Note: the PDK is modified. The flow below ran on IHP SG13G2 with a modified .lib file, in which the cells' delays, pin capacitances and power were randomly rescaled. The results are therefore not those of the original IHP SG13G2. The other PDK files (.lef, .gds, wire RC) are unchanged.

--- src/rtl/riscv_pkg.sv ---
// Shared types and helpers for the register dump engine.
package riscv_pkg;

  typedef enum logic [1:0] {
    IDLE = 2'd0,
    READ = 2'd1,
    SEND = 2'd2,
    CSUM = 2'd3
  } dump_state_t;

  localparam int DUMP_DATA_WIDTH = 32;
  localparam int BYTES_PER_WORD  = DUMP_DATA_WIDTH / 8;

  // Byte count of a register word of the given width.
  function automatic int bytes_per_word(input int dw);
    return dw / 8;
  endfunction

endpackage

--- src/rtl/riscv_word_serializer.sv ---
// Holds one register word and hands it out a byte at a time, LSB first.
module riscv_word_serializer
  import riscv_pkg::*;
#(
  parameter int DATA_WIDTH = 32
) (
  input  logic                  clk,
  input  logic                  rst,
  input  logic                  load,
  input  logic [DATA_WIDTH-1:0] word_in,
  input  logic                  advance,
  output logic [7:0]            byte_out,
  output logic                  last_byte
);

  localparam int BPW   = bytes_per_word(DATA_WIDTH);
  localparam int IDX_W = (BPW > 1) ? $clog2(BPW) : 1;

  logic [DATA_WIDTH-1:0] word_q, word_d;
  logic [IDX_W-1:0]      idx_q, idx_d;

  // Load restarts the word; each accepted byte shifts the next one into place.
  always_comb begin
    word_d = word_q;
    idx_d  = idx_q;
    if (load) begin
      word_d = word_in;
      idx_d  = '0;
    end else if (advance) begin
      word_d = word_q >> 8;
      idx_d  = idx_q + IDX_W'(1);
    end
  end

  // Shift register and byte index.
  always_ff @(posedge clk) begin
    if (rst) begin
      word_q <= '0;
      idx_q  <= '0;
    end else begin
      word_q <= word_d;
      idx_q  <= idx_d;
    end
  end

  assign byte_out  = word_q[7:0];
  assign last_byte = (idx_q == IDX_W'(BPW - 1));

endmodule

--- src/rtl/riscv_reg_dump.sv ---
// Walks the register file through one read port and streams every word
// LSB first, followed by an XOR checksum byte marked with out_last.
module riscv_reg_dump
  import riscv_pkg::*;
#(
  parameter int ADDR_WIDTH = 5,
  parameter int DATA_WIDTH = 32,
  parameter int REG_COUNT  = 32
) (
  input  logic                  clk,
  input  logic                  rst,
  input  logic                  start,
  output logic                  busy,
  output logic                  done,
  output logic [ADDR_WIDTH-1:0] rd_addr,
  input  logic [DATA_WIDTH-1:0] rd_data,
  output logic                  out_valid,
  input  logic                  out_ready,
  output logic [7:0]            out_data,
  output logic                  out_last
);

  dump_state_t           state_q, state_d;
  logic [ADDR_WIDTH-1:0] rd_addr_q, rd_addr_d;
  logic [7:0]            csum_q, csum_d;
  logic                  done_q, done_d;

  logic       ser_load, ser_adv, ser_last;
  logic [7:0] ser_byte;

  riscv_word_serializer #(.DATA_WIDTH(DATA_WIDTH)) u_ser (
    .clk      (clk),
    .rst      (rst),
    .load     (ser_load),
    .word_in  (rd_data),
    .advance  (ser_adv),
    .byte_out (ser_byte),
    .last_byte(ser_last)
  );

  // Next state, address walk, checksum and stream outputs. Valid and data
  // depend only on registered state so out_ready never reaches them.
  always_comb begin
    state_d   = state_q;
    rd_addr_d = rd_addr_q;
    csum_d    = csum_q;
    done_d    = 1'b0;
    ser_load  = 1'b0;
    ser_adv   = 1'b0;
    out_valid = 1'b0;
    out_last  = 1'b0;
    out_data  = 8'h00;
    unique case (state_q)
      IDLE: begin
        if (start) begin
          rd_addr_d = '0;
          csum_d    = 8'h00;
          state_d   = READ;
        end
      end
      READ: begin
        ser_load = 1'b1;
        state_d  = SEND;
      end
      SEND: begin
        out_valid = 1'b1;
        out_data  = ser_byte;
        if (out_ready) begin
          ser_adv = 1'b1;
          csum_d  = csum_q ^ ser_byte;
          if (ser_last) begin
            if (rd_addr_q == ADDR_WIDTH'(REG_COUNT - 1)) begin
              state_d = CSUM;
            end else begin
              rd_addr_d = rd_addr_q + ADDR_WIDTH'(1);
              state_d   = READ;
            end
          end
        end
      end
      CSUM: begin
        out_valid = 1'b1;
        out_data  = csum_q;
        out_last  = 1'b1;
        if (out_ready) begin
          state_d   = IDLE;
          done_d    = 1'b1;
          rd_addr_d = '0;
        end
      end
      default: state_d = IDLE;
    endcase
  end

  // State, address, checksum and done flops.
  always_ff @(posedge clk) begin
    if (rst) begin
      state_q   <= IDLE;
      rd_addr_q <= '0;
      csum_q    <= 8'h00;
      done_q    <= 1'b0;
    end else begin
      state_q   <= state_d;
      rd_addr_q <= rd_addr_d;
      csum_q    <= csum_d;
      done_q    <= done_d;
    end
  end

  assign busy    = (state_q != IDLE);
  assign done    = done_q;
  assign rd_addr = rd_addr_q;

endmodule

--- config.mk ---
export PLATFORM = ihp-sg13g2
export DESIGN_NAME = riscv_reg_dump
export DESIGN_NICKNAME = d
export VERILOG_FILES = /design/src/rtl/riscv_pkg.sv /design/src/rtl/riscv_word_serializer.sv /design/src/rtl/riscv_reg_dump.sv
export SDC_FILE = /design/constraint.sdc
export NUM_CORES = 1
export LEC_CHECK = 0
export ABC_CLOCK_PERIOD_IN_PS = 1000
export BUFFER_PORTS_ARGS = -buffer_cell sg13g2_buf_4
export CAP_MARGIN = 20
export CORE_ASPECT_RATIO = 0.9
export CORE_MARGIN = 24
export CORE_UTILIZATION = 57
export CTS_BUF_LIST = sg13g2_buf_4 sg13g2_buf_8 sg13g2_buf_16
export DETAILED_ROUTE_END_ITERATION = 12
export LIB_FILES = /design/modified/sg13g2_stdcell_typ_1p20V_25C.lib
export PLACE_DENSITY = 0.87
export SLEW_MARGIN = 20
export SYNTH_ARGS = -nofsm -noshare
export SYNTH_HDL_FRONTEND = slang
export SYNTH_SLANG_ARGS = --single-unit
--- constraint.sdc ---
create_clock -name clk -period 1 [get_ports clk]
set_input_delay 0 -clock clk [delete_from_list [all_inputs] [get_ports clk]]
set_output_delay 0 -clock clk [all_outputs]
set_load 0.01 [all_outputs]
--- ihp-sg13g2_excerpts/config.mk ---
# Some lines of ihp-sg13g2/config.mk
# The design's config.mk overrides what is set with ?=.
export DONT_USE_CELLS += \
sg13g2_lgcp_1 \
sg13g2_sighold \
sg13g2_slgcp_1 \
sg13g2_dfrbp_2
export IO_PLACER_V ?= Metal2
export IO_PLACER_H ?= Metal3
export CORE_MARGIN ?= 17.5
export PLACE_DENSITY ?= 0.65
export MIN_ROUTING_LAYER    ?= Metal2
export MAX_ROUTING_LAYER    ?= Metal5
--- ihp-sg13g2_excerpts/tech.lef ---
# Some lines of ihp-sg13g2/lef/sg13g2_tech.lef
LAYER Metal1
  TYPE ROUTING ;
  DIRECTION HORIZONTAL ;
  PITCH 0.42 ;
  WIDTH 0.16 ;
END Metal1
LAYER Metal2
  TYPE ROUTING ;
  DIRECTION VERTICAL ;
  PITCH 0.48 ;
  WIDTH 0.20 ;
END Metal2
LAYER Metal3
  TYPE ROUTING ;
  DIRECTION HORIZONTAL ;
  PITCH 0.42 ;
  WIDTH 0.20 ;
END Metal3
LAYER Metal4
  TYPE ROUTING ;
  DIRECTION VERTICAL ;
  PITCH 0.48 ;
  WIDTH 0.20 ;
END Metal4
LAYER Metal5
  TYPE ROUTING ;
  DIRECTION HORIZONTAL ;
  PITCH 0.42 ;
  WIDTH 0.20 ;
END Metal5
# Some lines of ihp-sg13g2/lef/sg13g2_stdcell.lef
SITE CoreSite
  CLASS CORE ;
  SIZE 0.48 BY 3.78 ;
END CoreSite
--- ihp-sg13g2_excerpts/setRC.tcl ---
# Some lines of ihp-sg13g2/setRC.tcl
# Resistance in kohm and capacitance in pF, per um of wire. Final timing uses extracted values instead.
set_layer_rc -layer Metal2 -resistance 2.53519E-03 -capacitance 1.69121E-04
set_layer_rc -layer Metal3 -resistance 1.54329E-03 -capacitance 1.82832E-04
set_layer_rc -layer Metal4 -resistance 6.31424E-04 -capacitance 1.66454E-04
set_layer_rc -layer Metal5 -resistance 6.84051E-04 -capacitance 8.57431E-05
set_wire_rc -signal -resistance 2.07259E-03 -capacitance 1.73072E-04
set_wire_rc -clock -resistance 2.48603E-03 -capacitance 1.44812E-04
--- ihp-sg13g2_excerpts/modified/cells.lib ---
/* Modified .lib (not the original IHP SG13G2 values) */
/* An excerpt, not the whole library; the values are the modified ones that the flow read. Cells:
   for some kinds of gate, the type with the most instances after synthesis (run 1). Some cells of
   the worst setup path after layout (run 1) are included. Delay tables are given for some arcs of
   that path, cut to the rows and columns near its slews and loads. Where several tables fit an
   arc's edges, the slowest sets its delay; tables that set no delay on this path are left out.
   Further tables are examples, with their first few index points only. Other cells, attributes and
   tables are omitted. */
/* /design/modified/sg13g2_stdcell_typ_1p20V_25C.lib (modified) */
library (sg13g2_stdcell_typ_1p20V_25C) {
  delay_model : table_lookup;
  capacitive_load_unit (1,pf);
  leakage_power_unit : "1pW";
  time_unit : "1ns";
  voltage_unit : "1V";
  nom_voltage : 1.2;
  power_lut_template (POWER_7x7ds1) {
    variable_1 : input_transition_time;
    variable_2 : total_output_net_capacitance;
  }
  lu_table_template (TIMING_DELAY_7x7ds1) {
    variable_1 : input_net_transition;
    variable_2 : total_output_net_capacitance;
  }
  power_lut_template (passive_POWER_7x1ds1) {
    variable_1 : input_transition_time;
  }
  cell (sg13g2_a22oi_1) {
    area : 10.8486;
    cell_leakage_power : 113.869;
    pin (Y) {
      direction : "output";
      function : "!((A1*A2)+(B1*B2))";
      timing () {
        related_pin : "A1";
        timing_sense : negative_unate;
        timing_type : combinational;
        cell_rise (TIMING_DELAY_7x7ds1) {
          index_1 ("0.0186, 0.0966");
          index_2 ("0.001, 0.0234");
          values ( \
            "0.0475863, 0.163284", \
            "0.0721846, 0.192593" \
          );
        }
      }
    }
    pin (A1) {
      direction : "input";
      capacitance : 0.0041278;
      rise_capacitance : 0.00409716;
      fall_capacitance : 0.00415844;
    }
    pin (A2) {
      direction : "input";
      capacitance : 0.00411727;
      rise_capacitance : 0.00418559;
      fall_capacitance : 0.00404896;
    }
    pin (B1) {
      direction : "input";
      capacitance : 0.00404037;
      rise_capacitance : 0.00422282;
      fall_capacitance : 0.00385793;
    }
    pin (B2) {
      direction : "input";
      capacitance : 0.00401047;
      rise_capacitance : 0.00409479;
      fall_capacitance : 0.00392616;
    }
  }
  cell (sg13g2_and2_1) {
    area : 9.072;
    cell_leakage_power : 195.406;
    pin (X) {
      direction : "output";
      function : "(A*B)";
      timing () {
        related_pin : "A";
        timing_sense : positive_unate;
        timing_type : combinational;
        cell_rise (TIMING_DELAY_7x7ds1) {
          index_1 ("0.0186, 0.0966");
          index_2 ("0.001, 0.0234, 0.039");
          values ( \
            "0.0603307, 0.122925, 0.162694", \
            "0.0896234, 0.153103, 0.192804" \
          );
        }
      }
    }
    pin (A) {
      direction : "input";
      capacitance : 0.00348331;
      rise_capacitance : 0.00348579;
      fall_capacitance : 0.00348081;
    }
    pin (B) {
      direction : "input";
      capacitance : 0.00347448;
      rise_capacitance : 0.00354762;
      fall_capacitance : 0.00340135;
    }
  }
  cell (sg13g2_buf_1) {
    area : 7.2576;
    pin (X) {
      direction : "output";
      function : "A";
      timing () {
        related_pin : "A";
        timing_sense : positive_unate;
        timing_type : combinational;
        cell_rise (TIMING_DELAY_7x7ds1) {
          index_1 ("0.0186, 0.0966");
          index_2 ("0.039, 0.0648");
          values ( \
            "0.117579, 0.170806", \
            "0.142727, 0.195871" \
          );
        }
      }
    }
    pin (A) {
      direction : "input";
      capacitance : 0.00224076;
      rise_capacitance : 0.0022698;
      fall_capacitance : 0.00221171;
    }
  }
  cell (sg13g2_buf_8) {
    area : 23.5872;
    cell_leakage_power : 609.567;
    pin (X) {
      direction : "output";
      function : "A";
    }
    pin (A) {
      direction : "input";
      capacitance : 0.00848012;
      rise_capacitance : 0.00862176;
      fall_capacitance : 0.00833849;
    }
  }
  cell (sg13g2_dfrbpq_1) {
    area : 48.9888;
    cell_leakage_power : 479.885;
    pin (Q) {
      direction : "output";
      function : "IQ";
      timing () {
        related_pin : "CLK";
        timing_sense : non_unate;
        timing_type : rising_edge;
        cell_rise (TIMING_DELAY_7x7ds1) {
          index_1 ("0.0186, 0.0966, 0.174");
          index_2 ("0.001, 0.0234, 0.039");
          values ( \
            "0.103166, 0.146227, 0.174816", \
            "0.127963, 0.171403, 0.200068", \
            "0.144904, 0.188265, 0.216923" \
          );
        }
      }
    }
    pin (CLK) {
      direction : "input";
      capacitance : 0.00404373;
      rise_capacitance : 0.00433525;
      fall_capacitance : 0.00370363;
      internal_power () {
        rise_power (passive_POWER_7x1ds1) {
          index_1 ("0.0186, 0.0966");
          values ( \
            "0.0203261, 0.0196153" \
          );
        }
      }
    }
    pin (D) {
      direction : "input";
      capacitance : 0.00207265;
      rise_capacitance : 0.00205791;
      fall_capacitance : 0.00208739;
    }
    pin (RESET_B) {
      direction : "input";
      capacitance : 0.00742652;
      rise_capacitance : 0.00744102;
      fall_capacitance : 0.00741443;
    }
    ff (IQ,IQN) {
      clear : "RESET_B'";
      clocked_on : "CLK";
      next_state : "D";
    }
  }
  cell (sg13g2_inv_1) {
    area : 5.4432;
    cell_leakage_power : 73.7137;
    pin (Y) {
      direction : "output";
      function : "!(A)";
      timing () {
        related_pin : "A";
        timing_sense : negative_unate;
        timing_type : combinational;
        cell_rise (TIMING_DELAY_7x7ds1) {
          index_1 ("0.0186, 0.0966");
          index_2 ("0.001, 0.0234, 0.039");
          values ( \
            "0.0176856, 0.0730113, 0.110198", \
            "0.0342567, 0.109546, 0.148214" \
          );
        }
      }
    }
    pin (A) {
      direction : "input";
      capacitance : 0.00398576;
      rise_capacitance : 0.00405769;
      fall_capacitance : 0.00391384;
    }
  }
  cell (sg13g2_mux2_1) {
    area : 18.144;
    cell_leakage_power : 374.435;
    pin (X) {
      direction : "output";
      function : "(!S*A0)+(S*A1)";
      timing () {
        related_pin : "S";
        timing_sense : negative_unate;
        timing_type : combinational;
        when : "(A0 * !A1)";
        cell_fall (TIMING_DELAY_7x7ds1) {
          index_1 ("0.0186, 0.0966, 0.174");
          index_2 ("0.001, 0.0234");
          values ( \
            "0.145537, 0.214918", \
            "0.180592, 0.249897", \
            "0.202929, 0.272111" \
          );
        }
      }
      internal_power () {
        related_pin : "S";
        rise_power (POWER_7x7ds1) {
          index_1 ("0.0186, 0.0966, 0.174");
          index_2 ("0.001, 0.0234");
          values ( \
            "0.0165197, 0.0172124", \
            "0.0163535, 0.017011", \
            "0.0162967, 0.0168254" \
          );
        }
      }
    }
    pin (A0) {
      direction : "input";
      capacitance : 0.00347569;
      rise_capacitance : 0.00352876;
      fall_capacitance : 0.0034226;
    }
    pin (A1) {
      direction : "input";
      capacitance : 0.00360576;
      rise_capacitance : 0.00365862;
      fall_capacitance : 0.0035529;
    }
    pin (S) {
      direction : "input";
      capacitance : 0.00631289;
      rise_capacitance : 0.00637074;
      fall_capacitance : 0.00625504;
    }
  }
  cell (sg13g2_nand2b_1) {
    area : 9.072;
    cell_leakage_power : 150.483;
    pin (Y) {
      direction : "output";
      function : "!(!A_N*B)";
      timing () {
        related_pin : "A_N";
        timing_sense : positive_unate;
        timing_type : combinational;
        cell_rise (TIMING_DELAY_7x7ds1) {
          index_1 ("0.0186, 0.0966");
          index_2 ("0.001, 0.0234");
          values ( \
            "0.0453182, 0.10228", \
            "0.0743338, 0.131792" \
          );
        }
      }
    }
    pin (A_N) {
      direction : "input";
      capacitance : 0.0024664;
      rise_capacitance : 0.00249931;
      fall_capacitance : 0.00243349;
    }
    pin (B) {
      direction : "input";
      capacitance : 0.00332791;
      rise_capacitance : 0.00345808;
      fall_capacitance : 0.00319774;
    }
  }
  cell (sg13g2_nor2_1) {
    area : 7.2576;
    cell_leakage_power : 121.898;
    pin (Y) {
      direction : "output";
      function : "!(A+B)";
      internal_power () {
        related_pin : "B";
        rise_power (POWER_7x7ds1) {
          index_1 ("0.0186, 0.0966, 0.174");
          index_2 ("0.001, 0.0234");
          values ( \
            "0.00384318, 0.00456201", \
            "0.00369966, 0.00412622", \
            "0.00396478, 0.00408816" \
          );
        }
      }
    }
    pin (A) {
      direction : "input";
      capacitance : 0.00374004;
      rise_capacitance : 0.00370498;
      fall_capacitance : 0.00377509;
    }
    pin (B) {
      direction : "input";
      capacitance : 0.00359044;
      rise_capacitance : 0.00368111;
      fall_capacitance : 0.00349977;
    }
  }
  cell (sg13g2_nor2b_2) {
    area : 12.7008;
    pin (Y) {
      direction : "output";
      function : "!(A+!B_N)";
      timing () {
        related_pin : "B_N";
        timing_sense : positive_unate;
        timing_type : combinational;
        cell_rise (TIMING_DELAY_7x7ds1) {
          index_1 ("0.0966, 0.174");
          index_2 ("0.001, 0.0468");
          values ( \
            "0.111921, 0.242042", \
            "0.136157, 0.267039" \
          );
        }
      }
    }
    pin (A) {
      direction : "input";
      capacitance : 0.00697613;
      rise_capacitance : 0.00716842;
      fall_capacitance : 0.00678386;
    }
    pin (B_N) {
      direction : "input";
      capacitance : 0.00329698;
      rise_capacitance : 0.00335177;
      fall_capacitance : 0.00324218;
    }
  }
  cell (sg13g2_nor3_2) {
    area : 16.3296;
    pin (Y) {
      direction : "output";
      function : "!(A+B+C)";
      timing () {
        related_pin : "C";
        timing_sense : negative_unate;
        timing_type : combinational;
        cell_fall (TIMING_DELAY_7x7ds1) {
          index_1 ("0.0186, 0.0966");
          index_2 ("0.001, 0.0468, 0.078");
          values ( \
            "0.0210392, 0.0720372, 0.105228", \
            "0.0416549, 0.116603, 0.152526" \
          );
        }
      }
    }
    pin (A) {
      direction : "input";
      capacitance : 0.00708442;
      rise_capacitance : 0.00700351;
      fall_capacitance : 0.00716533;
    }
    pin (B) {
      direction : "input";
      capacitance : 0.00707471;
      rise_capacitance : 0.00707268;
      fall_capacitance : 0.00707673;
    }
    pin (C) {
      direction : "input";
      capacitance : 0.00685338;
      rise_capacitance : 0.00706407;
      fall_capacitance : 0.00664266;
    }
  }
  cell (sg13g2_o21ai_1) {
    area : 9.072;
    cell_leakage_power : 202.624;
    pin (Y) {
      direction : "output";
      function : "!((A1+A2)*B1)";
      timing () {
        related_pin : "A1";
        timing_sense : negative_unate;
        timing_type : combinational;
        cell_rise (TIMING_DELAY_7x7ds1) {
          index_1 ("0.0186, 0.0966, 0.174");
          index_2 ("0.001, 0.0234");
          values ( \
            "0.0761993, 0.254935", \
            "0.108697, 0.291876", \
            "0.129828, 0.323492" \
          );
        }
      }
    }
    pin (A1) {
      direction : "input";
      capacitance : 0.00374242;
      rise_capacitance : 0.00384524;
      fall_capacitance : 0.0036396;
    }
    pin (A2) {
      direction : "input";
      capacitance : 0.00370807;
      rise_capacitance : 0.00391557;
      fall_capacitance : 0.00350056;
    }
    pin (B1) {
      direction : "input";
      capacitance : 0.00356269;
      rise_capacitance : 0.00366258;
      fall_capacitance : 0.0034628;
    }
  }
  cell (sg13g2_or2_1) {
    area : 9.072;
    cell_leakage_power : 113.746;
    pin (X) {
      direction : "output";
      function : "(A+B)";
      timing () {
        related_pin : "A";
        timing_sense : positive_unate;
        timing_type : combinational;
        cell_rise (TIMING_DELAY_7x7ds1) {
          index_1 ("0.0186, 0.0966");
          index_2 ("0.001, 0.0234, 0.039");
          values ( \
            "0.038893, 0.0844153, 0.114384", \
            "0.064536, 0.110419, 0.140425" \
          );
        }
      }
    }
    pin (A) {
      direction : "input";
      capacitance : 0.00357969;
      rise_capacitance : 0.00356599;
      fall_capacitance : 0.00359338;
    }
    pin (B) {
      direction : "input";
      capacitance : 0.00333082;
      rise_capacitance : 0.00340599;
      fall_capacitance : 0.00325564;
    }
  }
  cell (sg13g2_tiehi) {
    area : 7.2576;
    cell_leakage_power : 93.4864;
    pin (L_HI) {
      direction : "output";
      function : "1";
    }
  }
  cell (sg13g2_xor2_1) {
    area : 14.5152;
    cell_leakage_power : 316.037;
    pin (X) {
      direction : "output";
      function : "(A^B)";
      timing () {
        related_pin : "A";
        timing_sense : non_unate;
        timing_type : combinational;
        cell_rise (TIMING_DELAY_7x7ds1) {
          index_1 ("0.0186, 0.0966");
          index_2 ("0.001, 0.0234");
          values ( \
            "0.0640116, 0.207827", \
            "0.0952002, 0.243906" \
          );
        }
      }
    }
    pin (A) {
      direction : "input";
      capacitance : 0.00586018;
      rise_capacitance : 0.00592992;
      fall_capacitance : 0.00579042;
    }
    pin (B) {
      direction : "input";
      capacitance : 0.00523832;
      rise_capacitance : 0.00532111;
      fall_capacitance : 0.00515554;
    }
  }
}
Results with the modified .lib:
## Cells and area after synthesis (run 1), for the excerpt's cell types

Cells by type:

| library cell | count | area of all instances (um^2) |
|---|---|---|
| nor2_1 | 66 | 479.0 |
| dfrbpq_1 | 50 | 2449.4 |
| mux2_1 | 24 | 435.5 |
| nor3_2 | 22 | 359.3 |
| nand2b_1 | 15 | 136.1 |
| a22oi_1 | 14 | 151.9 |
| buf_8 | 10 | 235.9 |
| xor2_1 | 8 | 116.1 |
| inv_1 | 7 | 38.1 |
| buf_1 | 6 | 43.5 |
| and2_1 | 4 | 36.3 |
| o21ai_1 | 4 | 36.3 |
| nor2b_2 | 2 | 25.4 |
| or2_1 | 1 | 9.1 |
| tiehi | 1 | 7.3 |
| types not in the excerpt (15) | 60 | 658.6 |
| all cells | 294 | 5217.7 |

## Slew, load and delay along the final worst setup path (run 1)

Loads are pin plus wire capacitance. Wire resistance can move a delay away from a plain table lookup.

- Path type: reg2reg
- Launch clock arrival: 0.1718 ns

Arcs:

| library cell | pins | edge in and out | wire delay to the input (ns) | slew at the input (ns) | fanout | load capacitance (pF) | arc delay (ns) | arrival at the output (ns) |
|---|---|---|---|---|---|---|---|---|
| dfrbpq_1 | CLK->Q | rise->rise | 0.0000 | 0.0420 | 8 | 0.0375 | 0.1793 | 0.3511 |
| nor2b_2 | B_N->Y | rise->rise | 0.0003 | 0.1036 | 1 | 0.0099 | 0.1393 | 0.4907 |
| buf_8 | A->X | rise->rise | 0.0001 | 0.0610 | 8 | 0.0429 | 0.0686 | 0.5594 |
| buf_1 | A->X | rise->rise | 0.0005 | 0.0259 | 6 | 0.0445 | 0.1309 | 0.6908 |
| mux2_1 | S->X | rise->fall | 0.0004 | 0.1376 | 1 | 0.0065 | 0.2093 | 0.9005 |
| nor2_1 | B->Y | fall->rise | 0.0001 | 0.0455 | 1 | 0.0093 | 0.0904 | 0.9910 |
| nor3_2 | C->Y | rise->fall | 0.0001 | 0.0933 | 1 | 0.0025 | 0.0432 | 1.0343 |

- Arrival: 1.0343 ns
- Required time: 1.0956 ns
- Path slack: 0.0613 ns

Results with the modified .lib:
==> impl_metrics.tcl, run 1 <==
set metrics [dict create \
    status "finished, final reports clean" \
    clk_path_buf_depth 2 \
    fin_skew_ps 3.79 \
    max_stage_delay_ps 210 \
    start_util 0.595 \
    routed_wl_um 9590 \
    die_w_um 149 \
    drive_gt1_frac 0.220 \
    synthTopCellsByCount "nor2_1 (66), dfrbpq_1 (50), mux2_1 (24), nor3_2 (22), nand2b_1 (15)" \
    drv_fanout 0 \
    cts.sinks 50 \
    setup_viol 0 \
    viasPerCell 5.37 \
    vias 2300 \
    rows 23 \
    n_antenna_cell 0 \
    overflow 0 \
    hold_path_class "input pin to flop" \
    layout_min_cycle_time_ps 939 \
    critPathArrivalTime_ps 1030 \
    post-route-util 0.745 \
    ctsRootBufferMaster "buf_4" \
    area.growth.synth_to_final_pct 25.0 \
    core_area_mm2 0.00876 \
    cts_max_level 3 \
    crit_type "flop to flop" \
    yosysUniqueCellTypes 30 \
    ys_warn_count 1 \
    synth-seq-cells 50 \
    power_mw 7.52 \
    fin_crit_sh 0.939 \
    drc 0 \
    fmax_ghz 1.07 \
    io_buffers 52 \
    finalHoldViolations 0 \
    grt_pass1_wl_um 15300 \
    n_tap_cell 0 \
    ioPinCount 53 \
    grt_usage 0.0663 \
    crit_path_top_delay_cell "mux2_1" \
    yosys.area.top_type "dfrbpq_1" \
    cts.clk_slew.worst_paths_ps 50 \
    grt_pass1_vias 2447 \
    setup.worst_path.start_class "flop" \
    syn-cell-area_mm2 0.00522 \
    die_area_mm2 0.0207 \
    drtAntennaViolNets 0 \
    wl_per_cell_um 22.4 \
    seq_area_frac_synth 0.469 \
    postSynthCellCount 294 \
    gp_congestion 0.518 \
    required_ps 1100 \
    final_nets 460 \
    die_y_um 139 \
    nFillCells 422 \
    grt_max_degree 9 \
    synth_top_area_share 0.469 \
    regArea_mm2 0.00245 \
    max_slew_margin 0.898 \
    p_leak_nw 237 \
    peakVddDrop_uv 11600 \
    multi_input_area_mm2 0.00237 \
    drtPass1Iterations 4 \
    synth_most_common_cell "nor2_1" \
    cap_violations 0 \
    cts_setup_buffers 0 \
    path_cells "nor2b_2, buf_8, buf_1, mux2_1, nor2_1, nor3_2" \
    syn_area_per_cell_um2 17.7 \
    path_delay_family "simple AND/OR/NAND/NOR gates" \
    power_density_mw_per_mm2 1150 \
    crit_buf_inv 2 \
    grt_setup_unrepaired "false" \
    antenna_found_initial 0 \
    maxSlewViolCount 0 \
    drt-initial-drc-count 176 \
    hold_slack_ps 74.2 \
    cts_made_buffers 9 \
    insertion_delay_ps 170 \
    worst_setup_path_end_kind "flop" \
    fin_tns_setup_ps 0 \
    cts_tree "done" \
    worst_slew_pin_slew_ps 257 \
    synth_area_leaders "dfrbpq_1 (47%), nor2_1 (9.2%), mux2_1 (8.3%)" \
    cp_max_fo 8 \
    hpwl_um 7550 \
    synth-main-ff-cell "dfrbpq_1" \
]
[metal layers]
metal   routed length (um)  global-route usage  part of all wire  up-vias
Metal2                5550               0.178              0.58     1005
Metal3                3620              0.0928              0.38       49
Metal4                 410             0.00396             0.043        2
Metal5                  12                   0            0.0013        -
Metal1                   -                   -                 -     1244
[worst min-delay path, delay by kind of cell]
family / cells / cell delay [ps]
AOI/OAI and AO/OA: 2 / 140
buffers and inverters: 1 / 50
and+or+nand+nor: 1 / 40
[sequential cells by signal (all words and copies together), names as in the netlist]
name / count
u_ser.word_q: 32
csum_q: 8
rd_addr: 5
state_q: 2
u_ser.idx_q: 2
done: 1
[report_power, final]
part / switching (mW) / internal [mW]
combinational: 0.366 / 0.601
sequential: 0.0660 / 5.29
clock: 0.565 / 0.638
[through the flow]
step,worst slack [ps],cell area [um2],instances
floorplan,243,5570,343
global placement,107,6190,403
detailed placement,56.5,6190,403
CTS,44.5,6520,428
global route,3.64,6520,428
finish,61.3,6520,428
[final cells by class]
type	instances	share of cell area
tie	50	0.0556
inverter	7	0.00584
sequential	50	0.375
clock buffer	9	0.0200
multi-input combinational	216	0.363
timing repair buffer	90	0.175
clock inverter	6	0.00501
[repair_timing]
item	in CTS	in global routing
hold endpoints to repair	9	0
resized for setup	0	2
hold buffers	10	0
endpoints found under the setup margin	0	10
[path summary, 6_finish.rpt]
kind | from | end | slack [ps] | cells past startpoint
hold / removal | out_ready | u_ser.idx_q[0]$_SDFFE_PP0P_ | 70 | 4
setup / recovery | state_q[0]$_SDFFE_PP0P_ | u_ser.word_q[12]$_SDFFE_PP0P_ | 60 | 6
hold reg to reg | u_ser.word_q[27]$_SDFFE_PP0P_ | u_ser.word_q[27]$_SDFFE_PP0P_ | 230 | 2
setup reg to reg | state_q[0]$_SDFFE_PP0P_ | u_ser.word_q[12]$_SDFFE_PP0P_ | 60 | 6
[cells in the final DEF, fill, tap and decap left out, drive strengths merged, types with 10 or more instances in the layout]
master	count
buf	89
nand2b	15
inv	13
nor3	24
a21oi	13
a22oi	14
nand2	13
nand3b	10
nor2	67
dfrbpq	50
tiehi	50
mux2	25
dlygate4sd3	10
[logic make-up (layout without fill, tap and decap cells)]
| kind of cell | after synthesis | count (layout) | share of synthesized area |
|---|---|---|---|
| compound gates | 39 | 39 | 0.0792 |
| xor+xnor | 8 | 8 | 0.0223 |
| buf+inv | 27 | 112 | 0.0758 |
| flops | 50 | 50 | 0.469 |
| mux | 25 | 25 | 0.0873 |
| other cells | 1 | 50 | 0.00139 |
| simple gates | 144 | 144 | 0.265 |
Power figures use the tool's default switching activity.
==> run 2: changes to the inputs <==
Settings changed: ABC_CLOCK_PERIOD_IN_PS 1000 to 900, CORE_MARGIN 24 to 20.
Clock period 1 ns to 0.9 ns, I/O delays scaled along.
Results with the modified .lib:
==> run 2 against run 1 <==
Effect of this change: core utilization grew 2.7 points; sequential share of layout area shrank 1.1 points; cell count grew 2.3%; power grew 12%; clock power grew 11%; wire length shrank 1.3%; critical endpoint is now u_ser.word_q[2]$_SDFFE_PP0P_; largest cell class unchanged; largest power group unchanged.
==> impl_metrics.tcl, run 2 (synthesis results as in run 1) <==
set metrics [dict create \
    area.growth.synth_to_final_pct 29.0 \
    setup_viol 0 \
    gp_congestion 0.493 \
    routed_wl_um 9470 \
    drc 0 \
    hold_path_class "input pin to flop" \
    power_density_mw_per_mm2 1260 \
    stdcell_count 438 \
    clk_path_buf_depth 2 \
    final_nets 470 \
    overflow 0 \
    critPathArrivalTime_ps 930 \
    largest_reg_flops 32 \
    fin_crit_sh 0.941 \
    cts.sinks 50 \
    grt_setup_unrepaired "false" \
    cp_max_fo 7 \
    status "finished, final reports clean" \
    required_ps 980 \
    fin_tns_setup_ps 0 \
    n_antenna_cell 0 \
    start_util 0.598 \
    hpwl_um 7120 \
    antenna_found_initial 0 \
    cts_made_buffers 9 \
    r2r_setup_slack_ps 50 \
    die_w_um 141 \
    drtAntennaViolNets 0 \
    cts_max_level 3 \
    dpl-instance-area_mm2 0.00626 \
    drv_fanout 0 \
    regMostFlops "u_ser.word_q" \
    drt-initial-drc-count 108 \
    vias 2325 \
    die_area_mm2 0.0184 \
    core_area_mm2 0.00872 \
    max_stage_delay_ps 170 \
    power_mw 8.45 \
    p_leak_nw 223 \
    io_buffers 52 \
    max_slew_margin 0.917 \
    cap_violations 0 \
    viasPerCell 5.31 \
    mostFrequentLayoutCells "buf_4 (69), nor2_1 (66), tiehi (50)" \
    layout_min_cycle_time_ps 847 \
    wl_per_cell_um 21.6 \
    grt_pass1_vias 2388 \
    fin_area_mm2 0.00673 \
    rows 23 \
    peakVddDrop_uv 10500 \
    place_inst 408 \
    cts.clk_slew.worst_paths_ps 40 \
    fin_skew_ps 7.08 \
    grt_usage 0.0722 \
    path_cells "buf_4, nor2b_2, a21o_1, buf_1, nor2_1, nor3_1" \
    fmax_ghz 1.18 \
    ctsRootBufferMaster "buf_4" \
    n_tap_cell 0 \
    grt_max_degree 9 \
    finalHoldViolations 0 \
    grt_pass1_wl_um 15100 \
    die_y_um 131 \
    worst_setup_path_end_kind "flop" \
    ioPinCount 53 \
    worst_slew_pin_slew_ps 208 \
    nFillCells 383 \
    drtPass1Iterations 4 \
    crit_type "flop to flop" \
    setup.worst_path.start_class "flop" \
    cts_tree "done" \
    crit_path_top_delay_cell "a21o_1" \
    maxSlewViolCount 0 \
    insertion_delay_ps 180 \
    drive_gt1_frac 0.260 \
    layout_commonest_cell "buf_4" \
]
-- run 2: path summary, 6_finish.rpt --
kind	startpoint	endpoint	depth (start not counted)
setup / recovery	state_q[0]$_SDFFE_PP0P_	u_ser.word_q[2]$_SDFFE_PP0P_	6
setup reg to reg	state_q[0]$_SDFFE_PP0P_	u_ser.word_q[2]$_SDFFE_PP0P_	6
hold reg to reg	u_ser.word_q[26]$_SDFFE_PP0P_	u_ser.word_q[26]$_SDFFE_PP0P_	2
hold / removal	out_ready	done$_SDFF_PP0_	3
-- run 2: timing repair --
action | CTS | global route
pin swaps | 1 | 4
gates resized for setup | 8 | 13
hold endpoints to repair | 11 | 0
setup buffers | 0 | 5
endpoints found under the setup margin | 8 | 25
cloned | 0 | 0
hold buffers | 10 | 0
-- run 2: report_power, final --
| group | internal, mW | switching (mW) |
|---|---|---|
| clock | 0.708 | 0.618 |
| sequential | 5.88 | 0.0723 |
| combinational | 0.756 | 0.423 |
| total | 7.34 | 1.11 |
-- run 2: cell type report --
class | count | area [um2] | share of cell area
tie | 50 | 363 | 0.0539
timing repair buffer | 100 | 1330 | 0.198
multi-input combinational | 216 | 2380 | 0.354
clock inverter | 6 | 32.7 | 0.00485
inverter | 7 | 38.1 | 0.00566
clock buffer | 9 | 131 | 0.0194
sequential | 50 | 2450 | 0.364
-- run 2: critical path, delay by kind of cell (launching register included) --
kind / cells / cell delay (ps)
compound gates: 1 / 170
buf+inv: 2 / 190
flops: 1 / 130
simple gates: 3 / 260
-- run 2: per-layer routing --
layer	up-vias	GRT usage	wire length (um)	share of wire
Metal5	-	0	0	0
Metal1	1265	-	-	-
Metal3	39	0.100	3550	0.37
Metal2	1021	0.200	5780	0.61
Metal4	0	0	148	0.016
-- run 2: per-stage QoR --
stage	hold WS, ps	util	worst slack (ps)
4_1_cts	62.9	0.758	3.28
5_1_grt	65.3	0.772	0.882
2_1_floorplan	88.6	-	143
3_3_place_gp	115	0.718	48.6
6_report	79.1	0.772	53.3
3_5_place_dp	119	0.718	27.8
==> run 3: changes to the inputs <==
Settings changed: CORE_ASPECT_RATIO 0.9 to 0.5, SYNTH_HIERARCHICAL set to 1.
Results with the modified .lib:
==> run 3 against run 2 <==
Effect of this change: the flow now finishes with violations (setup timing); wire length grew 7.0%; die area grew 2.6%; flip-flop and latch count is the same; non-clock buffer count grew 4; core utilization grew 1.3 points; critical path depth grew 2; worst setup slack lost 93 ps; clock skew shrank 2.1 ps; sequential share of layout area shrank 0.40 points; largest power group unchanged; highest routed layer unchanged.
==> impl_metrics.tcl, run 3 <==
set metrics [dict create \
    status "finished, violations left" \
    violations "setup timing" \
    topRoutingLayerUsed "Metal4" \
    drt-metal2-wl_um 5600 \
    regMostFlops "u_ser/word_q" \
    ctsRootBufferMaster "buf_4" \
    routed_wl_um 10100 \
    n_tap_cell 0 \
    synth_area_leaders "dfrbpq_1 (47%), mux2_1 (11%), o21ai_1 (6.9%)" \
    finalWorstSetupSlack_ps -39.2 \
    syn-cell-area_mm2 0.00523 \
    viasPerCell 5.46 \
    wl_per_cell_um 22.8 \
    power_density_mw_per_mm2 1260 \
    insertion_delay_ps 170 \
    overflow 0 \
    dpl_worst_slack_ps -33.2 \
    whs_path_depth 4 \
    grt_max_degree 9 \
    cts_max_level 3 \
    power_mw 8.58 \
    clk_path_buf_depth 2 \
    largest_reg_flops 32 \
    yosysUniqueCellTypes 27 \
    mostFrequentLayoutCells "buf_4 (66), tiehi (50), dfrbpq_1 (49)" \
    fin_crit_sh 1.04 \
    cp_max_fo 5 \
    grt_pass1_vias 2385 \
    drt-initial-drc-count 134 \
    grt_setup_unrepaired "true" \
    rows 17 \
    cap_violations 0 \
    crit_type "flop to flop" \
    p_leak_nw 231 \
    area.growth.synth_to_final_pct 30.2 \
    vias 2428 \
    layout_min_cycle_time_ps 939 \
    synthTopCellsByCount "dfrbpq_1 (50), o21ai_1 (40), nor2_1 (35), nand2b_1 (34), mux2_1 (32)" \
    die_y_um 108 \
    grt_pass1_wl_um 15500 \
    drive_gt1_frac 0.209 \
    synth_top_area_share 0.469 \
    startpoint "state_q[1]$_SDFFE_PP0P_" \
    syn_area_per_cell_um2 17.1 \
    cts.clk_slew.worst_paths_ps 40 \
    worstRegToRegCells 8 \
    hpwl_um 7710 \
    worstHoldStart "rd_data[20]" \
    n_antenna_cell 0 \
    final_nets 477 \
    drv_fanout 0 \
    drtPass1Iterations 4 \
    setup.worst_path.start_class "flop" \
    worst_setup_path_end_kind "flop" \
    setup_viol 12 \
    ioPinCount 53 \
    core_area_mm2 0.00867 \
    drtAntennaViolNets 0 \
    fmax_ghz 1.06 \
    seq_area_frac_synth 0.469 \
    io_buffers 52 \
    drc 0 \
    synth-main-ff-cell "dfrbpq_1" \
    die_area_mm2 0.0189 \
    yosys.area.top_type "dfrbpq_1" \
    dpl-instance-area_mm2 0.00637 \
    fin_skew_ps 4.99 \
    gp_congestion 0.525 \
    critPathArrivalTime_ps 1040 \
    grt_usage 0.0720 \
    cts_tree "done" \
    synth-seq-cells 50 \
    fin_area_mm2 0.00681 \
    cts_made_buffers 9 \
    hold_path_class "input pin to flop" \
    worst_slew_pin_slew_ps 223 \
    rr_startpoint "state_q[1]$_SDFFE_PP0P_" \
    metal3_length_um 4170 \
    peakVddDrop_uv 22100 \
    postSynthCellCount 306 \
    finalHoldViolations 0 \
    synth_most_common_cell "dfrbpq_1" \
    start_util 0.603 \
    ys_warn_count 4 \
    max_slew_margin 0.911 \
    die_w_um 175 \
    layout_commonest_cell "buf_4" \
    cts.sinks 50 \
    maxSlewViolCount 0 \
    wl_metal4_um 372 \
    antenna_found_initial 0 \
    required_ps 1000 \
]
==> run 3: changes by cell type in the layout (fill, tap and decap cells not counted), moves of 13 or more <==
cell / delta
a22oi_1: -13
nand2b_1: +19
nor2_1: -31
nor3_2: -22
o21ai_1: +36
==> run 3: cell families after synthesis <==
logic type	share of synthesized area
xor gates and xnor gates	0.0278
muxes	0.115
other	0.00278
buffers and inverters	0.0871
AOI/OAI and AO/OA	0.0878
DFF	0.469
and+or+nand+nor	0.211
==> run 3: what timing repair did <==
item	in CTS	in global routing
gates resized for setup	4	15
setup endpoints to repair	21	49
pin swaps	5	11
endpoints found under the hold margin	2	0
hold buffers	2	0
setup buffers	11	4
==> run 3: final cells by class <==
cell class	instances	area, um2
clock buffers	9	131
clock inverters	6	32.7
fillers	333	1860
inverters	8	43.5
multi-input cells	218	2310
flip-flops and latches	50	2450
tie cells	50	363
repair buffers	104	1470
==> run 3: per-layer routing <==
layer	up-vias	track usage
Metal3	70	0.103
Metal5	-	0
Metal1	1268	-
Metal2	1090	0.200
Metal4	0	0
==> run 3: final timing paths <==
path	to	slack, ps
max	u_ser/word_q[10]$_SDFFE_PP0P_	-40
min	u_ser/word_q[20]$_SDFFE_PP0P_	30
max reg2reg	u_ser/word_q[10]$_SDFFE_PP0P_	-40
min reg2reg	rd_addr[0]$_SDFFE_PP0P_	250
==> run 3: worst max-delay path: stages, from the launching register on <==
cell and delay, ps:
dfrbpq_2 130, nor2b_2 110, and2_2 130, buf_8 70
buf_8 50, buf_16 50, mux2_1 160, o21ai_1 120
nor2_1 60
==> run 3: through the flow <==
step | hold WS, ps | util | TNS [ps] | cells
after floorplan | 40.0 | - | -1620 | 354
after global placement | 124 | 0.735 | 0 | 417
after detailed placement | 127 | 0.735 | -90.3 | 417
after CTS | 8.50 | 0.770 | -38.3 | 444
after global routing | 27.2 | 0.785 | -1110 | 445
final | 32.2 | 0.785 | -220 | 445
==> run 3: power breakdown <==
part	internal, mW	switching, mW
logic	0.886	0.402
clock network	0.709	0.626
registers	5.88	0.0738
total	7.47	1.10
